$ cat config.mk
export PLATFORM = ihp-sg13g2
export DESIGN_NAME = bresp_mux_2to1
export DESIGN_NICKNAME = d
export VERILOG_FILES = /design/src/rtl/bresp_mux_2to1_pkg.sv /design/src/rtl/bresp_mux_2to1_sync_fifo_ptr.sv /design/src/rtl/bresp_mux_2to1.sv
export SDC_FILE = /design/constraint.sdc
export NUM_CORES = 1
export LEC_CHECK = 0
export ABC_CLOCK_PERIOD_IN_PS = 3200
export BUFFER_PORTS_ARGS = -buffer_cell sg13g2_buf_4
export CAP_MARGIN = 20
export CORE_ASPECT_RATIO = 0.8
export CORE_MARGIN = 30
export CORE_UTILIZATION = 50
export CTS_BUF_LIST = sg13g2_buf_16
export DETAILED_ROUTE_END_ITERATION = 10
export GPL_ROUTABILITY_DRIVEN = 0
export PLACE_DENSITY = 0.85
export SETUP_SLACK_MARGIN = 0.05
export SLEW_MARGIN = 20
export SYNTH_ARGS = -nofsm -noshare
export SYNTH_HDL_FRONTEND = slang
export SYNTH_HIERARCHICAL = 1
export SYNTH_SLANG_ARGS = --single-unit
$ cat constraint.sdc
create_clock -name aclk -period 3.2 [get_ports aclk]
set_input_delay 0.32 -clock aclk [delete_from_list [all_inputs] [get_ports aclk]]
set_output_delay 0.32 -clock aclk [all_outputs]
set_load 0.03 [all_outputs]
$ cat src/rtl/bresp_mux_2to1_pkg.sv
// Shared encodings for the write router return path: AXI BRESP codes and
// the slave port-select value stored per outstanding transaction.
package bresp_mux_2to1_pkg;

    typedef enum logic [1:0] {
        RESP_OKAY   = 2'b00,
        RESP_EXOKAY = 2'b01,
        RESP_SLVERR = 2'b10,
        RESP_DECERR = 2'b11
    } bresp_e;

    typedef enum logic {
        PORT_S1 = 1'b0,
        PORT_S2 = 1'b1
    } port_sel_e;

endpackage

$ cat src/rtl/bresp_mux_2to1_sync_fifo_ptr.sv
// Generic DEPTH x W register FIFO with registered count; the head entry is
// read combinationally. A push into a full FIFO is accepted only alongside a pop.
module sync_fifo_ptr #(
    parameter int unsigned DEPTH = 4,
    parameter int unsigned W     = 5
) (
    input  logic                   clk,
    input  logic                   rst_n,
    input  logic                   push,
    input  logic [W-1:0]           push_data,
    input  logic                   pop,
    output logic [W-1:0]           head_data,
    output logic                   full,
    output logic                   empty,
    output logic [$clog2(DEPTH):0] count
);

    localparam int unsigned AW = $clog2(DEPTH);
    localparam int unsigned CW = AW + 1;

    logic [W-1:0]  mem [DEPTH];
    logic [AW-1:0] wr_ptr;
    logic [AW-1:0] rd_ptr;
    logic          push_ok;
    logic          pop_ok;

    assign full      = (count == CW'(DEPTH));
    assign empty     = (count == '0);
    assign pop_ok    = pop && !empty;
    assign push_ok   = push && (!full || pop_ok);
    assign head_data = mem[rd_ptr];

    // Pointers wrap naturally because DEPTH is a power of two.
    always_ff @(posedge clk) begin
        if (!rst_n) begin
            wr_ptr <= '0;
            rd_ptr <= '0;
            count  <= '0;
        end else begin
            if (push_ok) wr_ptr <= wr_ptr + AW'(1);
            if (pop_ok)  rd_ptr <= rd_ptr + AW'(1);
            if (push_ok && !pop_ok)      count <= count + CW'(1);
            else if (!push_ok && pop_ok) count <= count - CW'(1);
        end
    end

    always_ff @(posedge clk) begin
        if (push_ok) mem[wr_ptr] <= push_data;
    end

endmodule

$ cat src/rtl/bresp_mux_2to1.sv
// B-channel return path of the 1-master / 2-slave write router: tracks AW
// handshakes in order and steers the head slave's response to the master.
module bresp_mux_2to1
    import bresp_mux_2to1_pkg::*;
#(
    parameter int unsigned DEPTH = 4,
    parameter int unsigned ID_W  = 4
) (
    input  logic                   aclk,
    input  logic                   areset,
    input  logic [ID_W-1:0]        awid_m,
    input  logic                   awvalid_s1,
    input  logic                   awready_s1,
    input  logic                   awvalid_s2,
    input  logic                   awready_s2,
    output logic                   aw_full,
    input  logic [ID_W-1:0]        bid_s1,
    input  logic [1:0]             bresp_s1,
    input  logic                   bvalid_s1,
    output logic                   bready_s1,
    input  logic [ID_W-1:0]        bid_s2,
    input  logic [1:0]             bresp_s2,
    input  logic                   bvalid_s2,
    output logic                   bready_s2,
    output logic [ID_W-1:0]        bid_m,
    output logic [1:0]             bresp_m,
    output logic                   bvalid_m,
    input  logic                   bready_m,
    output logic [$clog2(DEPTH):0] outstanding,
    output logic                   err
);

    localparam int unsigned EW = 1 + ID_W;

    logic                   aw_fire1;
    logic                   aw_fire2;
    logic                   push;
    logic                   pop;
    port_sel_e              push_port;
    logic [EW-1:0]          push_entry;
    logic [EW-1:0]          head_entry;
    port_sel_e              head_port;
    logic [ID_W-1:0]        head_id;
    logic                   fifo_full;
    logic                   fifo_empty;
    logic [$clog2(DEPTH):0] count;
    logic                   err_evt;

    assign aw_fire1   = awvalid_s1 & awready_s1;
    assign aw_fire2   = awvalid_s2 & awready_s2;
    assign push       = aw_fire1 | aw_fire2;
    // Slave 1 wins a same-cycle double handshake; the anomaly is flagged below.
    assign push_port  = aw_fire1 ? PORT_S1 : PORT_S2;
    assign push_entry = {push_port, awid_m};

    sync_fifo_ptr #(
        .DEPTH (DEPTH),
        .W     (EW)
    ) u_track (
        .clk       (aclk),
        .rst_n     (areset),
        .push      (push),
        .push_data (push_entry),
        .pop       (pop),
        .head_data (head_entry),
        .full      (fifo_full),
        .empty     (fifo_empty),
        .count     (count)
    );

    assign head_port   = port_sel_e'(head_entry[EW-1]);
    assign head_id     = head_entry[ID_W-1:0];
    assign aw_full     = fifo_full;
    assign outstanding = count;

    always_comb begin
        bvalid_m  = 1'b0;
        bid_m     = '0;
        bresp_m   = '0;
        bready_s1 = 1'b0;
        bready_s2 = 1'b0;
        if (!fifo_empty) begin
            if (head_port == PORT_S1) begin
                bvalid_m  = bvalid_s1;
                bid_m     = bid_s1;
                bresp_m   = bresp_s1;
                bready_s1 = bready_m;
            end else begin
                bvalid_m  = bvalid_s2;
                bid_m     = bid_s2;
                bresp_m   = bresp_s2;
                bready_s2 = bready_m;
            end
        end
    end

    assign pop = bvalid_m & bready_m;

    always_comb begin
        err_evt = 1'b0;
        if (aw_fire1 && aw_fire2)                   err_evt = 1'b1;
        if (push && fifo_full && !pop)              err_evt = 1'b1;
        if (fifo_empty && (bvalid_s1 || bvalid_s2)) err_evt = 1'b1;
        if (pop && (bid_m != head_id))              err_evt = 1'b1;
    end

    always_ff @(posedge aclk) begin
        if (!areset)      err <= 1'b0;
        else if (err_evt) err <= 1'b1;
    end

endmodule

==> impl_results.md, run 1 <==
- Routed wl Metal3: between 2 and 3 mm
- Compound-Gate Fraction of Synth Area: 0.0802
- CP Launch Type: flip-flop
- Root Driver: buf_16
- Core area: about 0.0060 mm²
- Critical path class: reg -> reg
- Placed Cells: around 230
- Port-buffer cells: 38
- Pins over their fanout limit: 0
- Die area: slightly below 0.02 mm²
- Final Hold Fails: 0
- Yosys warnings: 4
- Number of DRC markers in iteration 0: 88
- Setup Fix Bufs, Post-CTS: 0
- Routed len/inst: approximately 26 µm
- Min-delay worst type: reg -> reg
- Row count: 18
- CP Capture Type: flip-flop
- Cell with the most instances after synthesis: dfrbpq_1
- Status: finished clean
- Yosys cell types: 31
- Hold_ws: ~310 ps
- Post_cts resized: 0
- Filler cell count: between 200 and 300
- Area of the multi-input gates: ~0.0015 mm²
- Slew Limit Fails: 0
- Initial core utilization: 0.527
- # diodes: 0
- Area added between synthesis and finish: 33.5%
- Post-synth top area share: 0.464
- Nets: approximately 260
- Cell taking the most area after synthesis: dfrbpq_1
- Final setup vio count: 0
- Clock Skew: around 1.5 ps
- Yosys reg bits: 30
- Mean post-synth cell area: 19.7 µm²
- Initial antenna violation count: 0
- Syn Inst Count: approximately 160
- DR DRC count: 0
- Drt total wl: just over 6 mm
- Peak supply drop: between 1.5 and 2 mV
- Simple-gate share of the synthesized area: 0.154
- Worst-skew pair later-pin latency: roughly 160 ps
- GRT overflow: 0
- Final HPWL DP: between 4 and 5 mm
- Die width: around 150 µm
- CTS buffer count: 9
- Gr usage total: 0.0442
- XOR/XNOR share of the synthesized area: 0.0229
- Finished Core Util: 0.703
- Top-Level Pins: 39
- Multiplexer area fraction after synthesis: 0.205
- Top achievable clock speed: between 500 and 600 MHz
- TritonCTS clock tree: built
- Slew Limit Headroom: 0.887
- Top FF cell, synth: dfrbpq_1
- P_leak: between 150 and 200 nW
- # hold bufs at CTS: 0
- Worst endpoint required time: between 3000 and 4000 ps
- Reg area: 0.00147 mm²
- Clk buf depth: 2
- Synth top cells by count: dfrbpq_1, mux2_1, and2_1, inv_1, nand2b_1
- Tapcells: 0
- Via count: roughly 1400
- Minimum clock period after layout: between 1500 and 2000 ps
- H-tree Lvls: 3
- Main combinational cell family by area after synthesis: multiplexers
- Non-Filler Instances: roughly 240
- Antenna viol nets, final: 0
- Critical path peak fanout: 8
- Vias in the first global route: 1392
- Initial DRT Pass Iterations: 4
- Top cells by area, synth: dfrbpq_1, mux2_1, mux4_1
- Ratio of cells with drive above 1 in the final layout: 0.229
- Max-cap viol count: 0
- Final period util: 0.578
- Unrepaired setup endpoints after global routing: false
- Die Span Y: 131 µm
- P per Cell Area: approximately 340 mW/mm²
- Post-Syn Area: 0.00316 mm²
- Worst Max-Slew Pin Slew: ~280 ps
- Wl on Metal2: roughly 3.1 mm
- Arr. time, crit path: ~1900 ps
- Register area share after synthesis: 0.464
- Metal4 wire length: 189 µm
- PnR Total Power: ~1.4 mW
- CTS Sinks: 30
- Via density: around 5.8
- CTS clk-pin slew, worst paths: about 20 ps
- Setup TNS: 0 ps
- First-pass GRT wire length: 9.32 mm
- Largest net degree at the start of global routing: 9
## cell usage in the layout, fill, tap and decap left out
| cell type | count |
|---|---|
| buf_4 | 38 |
| dfrbpq_1 | 30 |
| tiehi | 30 |
| mux2_1 | 22 |
| inv_1 | 13 |
| and2_1 | 11 |
| nand2b_1 | 9 |
| buf_16 | 9 |
| nor2_1 | 7 |
| a21o_1 | 6 |
| o21ai_1 | 6 |
| nand3_1 | 6 |
| buf_1 | 6 |
| mux4_1 | 5 |
| nand2_1 | 4 |
| a21oi_1 | 4 |
| nor2b_1 | 4 |
| a22oi_1 | 4 |
| mux2_2 | 3 |
| nand3b_1 | 3 |
| xnor2_1 | 3 |
| nand4_1 | 2 |
| and4_1 | 2 |
| a21oi_2 | 2 |
| xor2_1 | 2 |
| a221oi_1 | 1 |
| nor3_1 | 1 |
| nor2_2 | 1 |
| nor2b_2 | 1 |
| and3_1 | 1 |
## worst max-delay path, stage by stage, from the launching register on
cell      delay (ps)
dfrbpq_1         320
mux4_1           380
mux2_2           190
and2_1           180
nor2b_2           80
a21oi_2          100
nand3_1          270
mux2_1           210
## cells by family after synthesis
kind of cell	Yosys count
AOI/OAI and AO/OA	23
xor gates and xnor gates	5
buffers and inverters	19
DFF	30
muxes	30
other	2
and+or+nand+nor	52
## final timing paths
kind                                from  cells after the start  slack [ps]                          end
max                            flip-flop                      7        1350  u_track/mem[0][4]$_DFFE_PP_
max reg2reg                    flip-flop                      7        1350  u_track/mem[0][4]$_DFFE_PP_
min reg2reg  u_track/mem[0][3]$_DFFE_PP_                      1         310  u_track/mem[0][3]$_DFFE_PP_
min          u_track/mem[0][3]$_DFFE_PP_                      1         310  u_track/mem[0][3]$_DFFE_PP_
## flip-flops by register name, summed over array words and instances, names as in the netlist, named ones only
register / count
err: 1
u_track/wr_ptr: 2
u_track/count: 3
u_track/mem: 20
u_track/rd_ptr: 2
## power by group
group / total, mW / internal (mW) / switching [mW]
clock: 0.550 / 0.409 / 0.141
sequential: 0.673 / 0.637 / 0.0360
combinational: 0.199 / 0.117 / 0.0815
## area by class of cell
class	count	share of cell area
Sequential cell	30	0.348
Multi-Input combinational cell	110	0.346
Timing Repair Buffer	44	0.141
Clock buffer	9	0.0966
Tie cell	30	0.0515
Inverter	11	0.0142
Clock inverter	2	0.00258
## per-layer routing
| layer | share of wire | track usage |
|---|---|---|
| Metal2 | 0.50 | 0.107 |
| Metal3 | 0.47 | 0.0726 |
| Metal4 | 0.031 | 0 |
| Metal5 | 0 | 0 |
## through the flow
stage,setup slack [ps],instance area (µm²)
2_1_floorplan,1500,3370
3_3_place_gp,1440,3800
3_5_place_dp,1350,3800
4_1_cts,1340,4220
5_1_grt,1240,4220
6_report,1350,4220
Power figures use the tool's default switching activity.
==> inputs of run 2 (changes only) <==
- ABC_CLOCK_PERIOD_IN_PS: 3200 -> 1600
- PLACE_DENSITY: 0.85 -> 0.88
- clock period: 3.2 -> 1.6 ns (I/O delays scaled with it)
==> impl_results.md, run 2 (same netlist as run 1, synthesis figures left out) <==
- Status: finished clean
- TritonCTS clock tree: built
- Tapcells: 0 (unchanged)
- Root Driver: buf_16
- Nets: 267 (+2.3%)
- CTS clk-pin slew, worst paths: 20 ps (about the same)
- Reg-to-reg slack, setup: 140 ps (-1210 ps)
- Drt total wl: 6.51 mm (+5.1%)
- Number of DRC markers in iteration 0: 93 (+5.7%)
- Die Span Y: 131 µm (unchanged)
- Gr usage total: 0.0473 (+0.00313)
- Unrepaired setup endpoints after global routing: false
- Reg-to-Reg End: u_track/mem[2][2]$_DFFE_PP_
- # hold bufs at CTS: 0 (unchanged)
- CP Capture Type: flip-flop
- # diodes: 0 (unchanged)
- Combinational group share of total power: 0.144 (+0.004)
- Max FFs per register: 20 (unchanged)
- Via density: 5.66 (-2.3%)
- Worst-skew pair later-pin latency: 160 ps (about the same)
- Ratio of cells with drive above 1 in the final layout: 0.248 (+0.0191)
- GRT overflow: 0 (unchanged)
- P_leak: 144 nW (-4.4%)
- Min-delay worst type: in -> reg
- Net Sw Frac: 0.184 (+0.00257)
- Via count: 1369 (+0.22%)
- Final HPWL DP: 4.93 mm (+4.3%)
- P_sw: 0.527 mW (+100%)
- CTS Sinks: 30 (unchanged)
- Antenna viol nets, final: 0 (unchanged)
- Most frequent cells in the layout: buf_4, dfrbpq_1, tiehi
- Biggest regs: u_track/mem x20, u_track/count x3
- Die area: 0.0195 mm² (unchanged)
- FF-to-FF path depth: 7 (unchanged)
- PnR Total Power: 2.86 mW (+100%)
- Worst endpoint required time: 1640 ps (-1600 ps)
- Commonest non-fill, non-tap cell in the layout: buf_4
- CP Launch Type: flip-flop
- Port-buffer cells: 38 (unchanged)
- Clock Skew: 2.57 ps (+1.03 ps)
- Minimum clock period after layout: 1460 ps (-388 ps)
- Routed len/inst: 26.9 µm (+2.5%)
- Part of the power in registers: 0.473 (about the same)
- Filler cell count: 273 (+4.2%)
- H-tree Lvls: 3 (unchanged)
- Top achievable clock speed: 685 MHz (+27%)
- Initial DRT Pass Iterations: 4 (unchanged)
- P per Cell Area: 668 mW/mm² (+99%)
- CTS buffer count: 9 (unchanged)
- Internal power: 2.33 mW (+100%)
- Vias in the first global route: 1459 (+4.8%)
- Setup TNS: 0 ps (unchanged)
- First-pass GRT wire length: 9.76 mm (+4.7%)
- Finished Core Util: 0.713 (+0.00966)
- Placed Cells: 230 (+2.2%)
- Row count: 18 (unchanged)
- Die width: 149 µm (unchanged)
- Pins over their fanout limit: 0 (unchanged)
- Clk buf depth: 2 (unchanged)
- Beginning of the worst hold path: areset
- WHS Endpoint: err$_SDFFE_PN0P_
- Final Hold Fails: 0 (unchanged)
- Peak supply drop: 6.45 mV (+240%)
- Final period util: 0.913 (+0.335)
- Core area: 0.00601 mm² (unchanged)
- Critical path class: reg -> reg
- Arr. time, crit path: 1500 ps (-380 ps)
- Max-cap viol count: 0 (unchanged)
- Clk pwr share: 0.384 (-0.003)
- Initial core utilization: 0.527 (unchanged)
- Area added between synthesis and finish: 35.3%
- Slew Limit Fails: 0 (unchanged)
- Critical path peak fanout: 8 (unchanged)
- Biggest register: u_track/mem
- Largest net degree at the start of global routing: 9 (unchanged)
- Hold depth: 3 (+2)
- Slew Limit Headroom: 0.909 (+0.0223)
- Worst Max-Slew Pin Slew: 228 ps (-56.0 ps)
- Non-Filler Instances: 242 (+2.5%)
- Initial antenna violation count: 0 (unchanged)
- Top-Level Pins: 39 (unchanged)
- Final setup vio count: 0 (unchanged)
- DR DRC count: 0 (unchanged)
==> run 2: cell count changes in the layout (fill, tap and decap cells not counted), sizes merged <==
cell | before | now
buf | 53 | 59
==> run 2: what timing repair did <==
| item | 4_1_cts | 5_1_grt |
|---|---|---|
| resized for setup | 0 | 4 |
| endpoints found under the setup margin | 0 | 21 |
| setup buffers | 0 | 1 |
==> run 2: metrics by stage <==
stage | worst slack [ps] | area [µm²] | hold slack, ps
3_5_place_dp | 92.3 | 3840 | 311
2_1_floorplan | 50.2 | 3380 | 243
3_3_place_gp | 145 | 3840 | 309
5_1_grt | 54.9 | 4280 | 153
6_report | 140 | 4280 | 164
4_1_cts | 73.0 | 4260 | 151
==> run 2: cell type report <==
cell class                      count  area (µm²)  share of cell area
Clock inverter                      2        10.9             0.00254
Inverter                           11        61.7              0.0144
Timing Repair Buffer               50         646               0.151
Multi-Input combinational cell    110        1470               0.343
Sequential cell                    30        1470               0.343
Clock buffer                        9         408              0.0953
Tie cell                           30         218              0.0508
==> run 2: how the worst max path moves through the flow <==
stage                             endpoint  slack (ps)  depth (start not counted)
2_1_floorplan  u_track/mem[2][4]$_DFFE_PP_          50                          9
3_3_place_gp   u_track/mem[2][4]$_DFFE_PP_         150                          7
3_5_place_dp   u_track/mem[0][2]$_DFFE_PP_          90                          7
4_1_cts        u_track/mem[0][2]$_DFFE_PP_          70                          7
5_1_grt        u_track/mem[2][2]$_DFFE_PP_          50                          7
6_report       u_track/mem[2][2]$_DFFE_PP_         140                          7
==> run 2: worst max-delay path: stages (launching register included) <==
cell and delay (ps):
dfrbpq_1 200, mux4_1 250, mux2_2 160, and2_2 160, nor2b_2 60, a21oi_2 100
and3_2 220, mux2_1 180
==> run 2: routing by layer <==
layer | wire length, µm | global-route usage
Metal4 | 225 | 0.00158
Metal2 | 3050 | 0.105
Metal3 | 3230 | 0.0846
Metal5 | 0 | 0
==> run 2: power by group through the flow <==
stage               Clock (mW)  Sequential [mW]  Combinational (mW)
floorplan                    0             1.33               0.318
global placement             0             1.34               0.393
detailed placement           0             1.35               0.401
CTS                       1.10             1.35               0.408
global route              1.14             1.37               0.447
finish                    1.10             1.35               0.411
==> inputs of run 3 (changes only) <==
- ABC_AREA: unset -> 1
- CORE_ASPECT_RATIO: 0.8 -> 0.9
- CORE_UTILIZATION: 50 -> 49
- RECOVER_POWER: unset -> 25
==> impl_results.md, run 3 <==
- Biggest register: u_track/mem
- Top-Level Pins: 39 (unchanged)
- P_leak: 130 nW (-9.7%)
- Post-Place Worst Slack: -1.60 ps (-93.9 ps)
- Final setup vio count: 0 (unchanged)
- Yosys warnings: 4 (unchanged)
- CTS Sinks: 30 (unchanged)
- Port-buffer cells: 38 (unchanged)
- Synth top cells by count: nand2_1, dfrbpq_1, inv_1
- Worst endpoint required time: 1640 ps (about the same)
- PnR Total Power: 3.47 mW (+21%)
- Multiplexer area fraction after synthesis: 0 (-0.205)
- P per Cell Area: 762 mW/mm² (+14%)
- Cell taking the most area after synthesis: dfrbpq_1
- Worst Max-Slew Pin Slew: 253 ps (+25.8 ps)
- Simple-gate share of the synthesized area: 0.295 (+0.142)
- Nets: 343 (+28%)
- Final period util: 0.965 (+0.0525)
- TritonCTS clock tree: built
- Mean post-synth cell area: 14.0 µm² (-29%)
- CP Capture Type: flip-flop
- Placed cell area: 0.00388 mm² (+0.94%)
- Slew Limit Fails: 0 (unchanged)
- Unrepaired setup endpoints after global routing: true
- Vias in the first global route: 1679 (+15%)
- CP delay by family, top: simple AND/OR/NAND/NOR gates
- Filler cell count: 239 (-12%)
- Antenna viol nets, final: 0 (unchanged)
- CP most frequent cell: nor2_2
- H-tree Lvls: 3 (unchanged)
- Final Instance Area: 0.00456 mm² (+6.4%)
- Final Hold Fails: 0 (unchanged)
- Via count: 1727 (+26%)
- Drt total wl: 7.40 mm (+14%)
- Minimum clock period after layout: 1540 ps (+84.0 ps)
- Worst Path Buf+Inv: 5 (+5)
- First-pass GRT wire length: 10.1 mm (+3.0%)
- Number of DRC markers in iteration 0: 137 (+47%)
- Yosys reg bits: 30 (unchanged)
- Max FFs per register: 20 (unchanged)
- CTS buffer count: 9 (unchanged)
- Post-synth top area share: 0.482 (+0.0177)
- Clock Skew: 4.00 ps (+1.43 ps)
- Final HPWL DP: 5.23 mm (+6.1%)
- Critical path peak fanout: 6 (-2)
- Tapcells: 0 (unchanged)
- Slowest cell delay on critical path: 200 ps (-50 ps)
- Initial antenna violation count: 0 (unchanged)
- Yosys cell types: 23 (-26%)
- CTS clk-pin slew, worst paths: 20 ps (about the same)
- Worst-skew pair later-pin latency: 160 ps (about the same)
- XOR/XNOR share of the synthesized area: 0.00476 (-0.0182)
- Min-delay worst type: in -> reg
- Pins over their fanout limit: 0 (unchanged)
- Initial DRT Pass Iterations: 4 (unchanged)
- Area added between synthesis and finish: 49.5%
- Initial core utilization: 0.514 (-0.0125)
- Biggest regs: u_track/mem x20, u_track/count x3
- Commonest non-fill, non-tap cell in the layout: nand2_1
- Die area: 0.0193 mm² (-1.2%)
- Critical path class: reg -> reg
- Routed len/inst: 22.9 µm (-15%)
- Status: finished clean
- Compound-Gate Fraction of Synth Area: 0.143 (+0.0632)
- Top cells by area, synth: dfrbpq_1, nand2_1, a21oi_1
- # diodes: 0 (unchanged)
- Via density: 5.35 (-5.5%)
- Root Driver: buf_16
- Peak supply drop: 4.25 mV (-34%)
- Main combinational cell family by area after synthesis: simple AND/OR/NAND/NOR gates
- Largest net degree at the start of global routing: 9 (unchanged)
- Cell with the most instances after synthesis: nand2_1
- Die Span Y: 135 µm (+2.8%)
- Slew Limit Headroom: 0.899 (-0.0103)
- Clk buf depth: 2 (unchanged)
- Ratio of cells with drive above 1 in the final layout: 0.322 (+0.0740)
- Die width: 143 µm (-3.9%)
- Max-cap viol count: 0 (unchanged)
- Post-Syn Area: 0.00305 mm² (-3.7%)
- DR DRC count: 0 (unchanged)
- Gr usage total: 0.0480 (+0.000660)
- CP max stage cell: dfrbpq_2
- Arr. time, crit path: 1580 ps (+80 ps)
- GRT overflow: 0 (unchanged)
- CP Launch Type: flip-flop
- Most frequent cells in the layout: nand2_1, buf_4, inv_1, tiehi, dfrbpq_1
- Top FF cell, synth: dfrbpq_1
- Top achievable clock speed: 647 MHz (-5.4%)
- Register area share after synthesis: 0.482 (+0.0177)
- Row count: 19 (+1)
- Syn Inst Count: 218 (+35%)
- Core area: 0.00593 mm² (-1.3%)
- Fin worst setup slack: 55.5 ps (-84.0 ps)
- Critical Path, Cell by Cell: inv_4 > a21oi_2 > a22oi_1 > buf_2 > nor2_2 > nand2_2 > a21oi_2 > inv_2 > nand3_1 > nand2_2 > nor2_2 > inv_2 > nor2_2 > buf_8 > nor2_2 > a21oi_2
[run 3: cell type report]
type,instances,area (µm²),share of cell area
Sequential cell,30,1480,0.324
Clock buffer,9,408,0.0896
Multi-Input combinational cell,153,1460,0.321
Clock inverter,7,38.1,0.00836
Tie cell,30,218,0.0478
Inverter,29,176,0.0386
Timing Repair Buffer,65,780,0.171
[run 3: worst register-to-register path: stages (launching register included)]
cell and delay [ps]:
dfrbpq_2 200, inv_4 30, a21oi_2 50, a22oi_1 90, buf_2 100, nor2_2 70
nand2_2 70, a21oi_2 90, inv_2 40, nand3_1 80, nand2_2 110, nor2_2 120
inv_2 60, nor2_2 110, buf_8 120, nor2_2 40, a21oi_2 50
[run 3: power by group]
| group | switching, mW | internal, mW |
|---|---|---|
| combinational | 0.504 | 0.379 |
| clock | 0.292 | 0.828 |
| sequential | 0.114 | 1.35 |
[run 3: routing by layer]
| layer | vias up | GRT usage | wire (µm) |
|---|---|---|---|
| Metal1 | 908 | - | - |
| Metal2 | 787 | 0.122 | 4000 |
| Metal3 | 32 | 0.0747 | 3190 |
| Metal4 | 0 | 0.000474 | 207 |
| Metal5 | - | 0 | 0 |
[run 3: final timing paths]
kind	start	end	slack (ps)	cells after the start
worst max-delay path	flip-flop	u_track/mem[1][3]$_DFFE_PP_	60	16
worst min-delay path	areset	err$_SDFFE_PN0P_	170	3
worst max register to register	flip-flop	u_track/mem[1][3]$_DFFE_PP_	60	16
worst min register to register	u_track/mem[2][2]$_DFFE_PP_	u_track/mem[2][2]$_DFFE_PP_	290	2
[run 3: kinds of logic after synthesis]
| family | count (synthesis) |
|---|---|
| other | 2 |
| AOI/OAI and AO/OA | 46 |
| and+or+nand+nor | 106 |
| DFF | 30 |
| xor gates and xnor gates | 1 |
| buffers and inverters | 33 |
[run 3: stage by stage]
step	utilization	hold WS (ps)	instances	setup TNS [ps]
floorplan	-	247	246	0
global placement	0.654	279	293	0
detailed placement	0.654	283	293	-1.60
CTS	0.736	156	312	0
global route	0.768	169	323	-447
finish	0.768	166	323	0
[run 3: what timing repair did]
item / 4_1_cts / 5_1_grt
hold buffers: 0 / 0
pin swaps: 2 / 9
setup buffers: 3 / 11
setup endpoints to repair: 10 / 26
gates resized for setup: 2 / 30
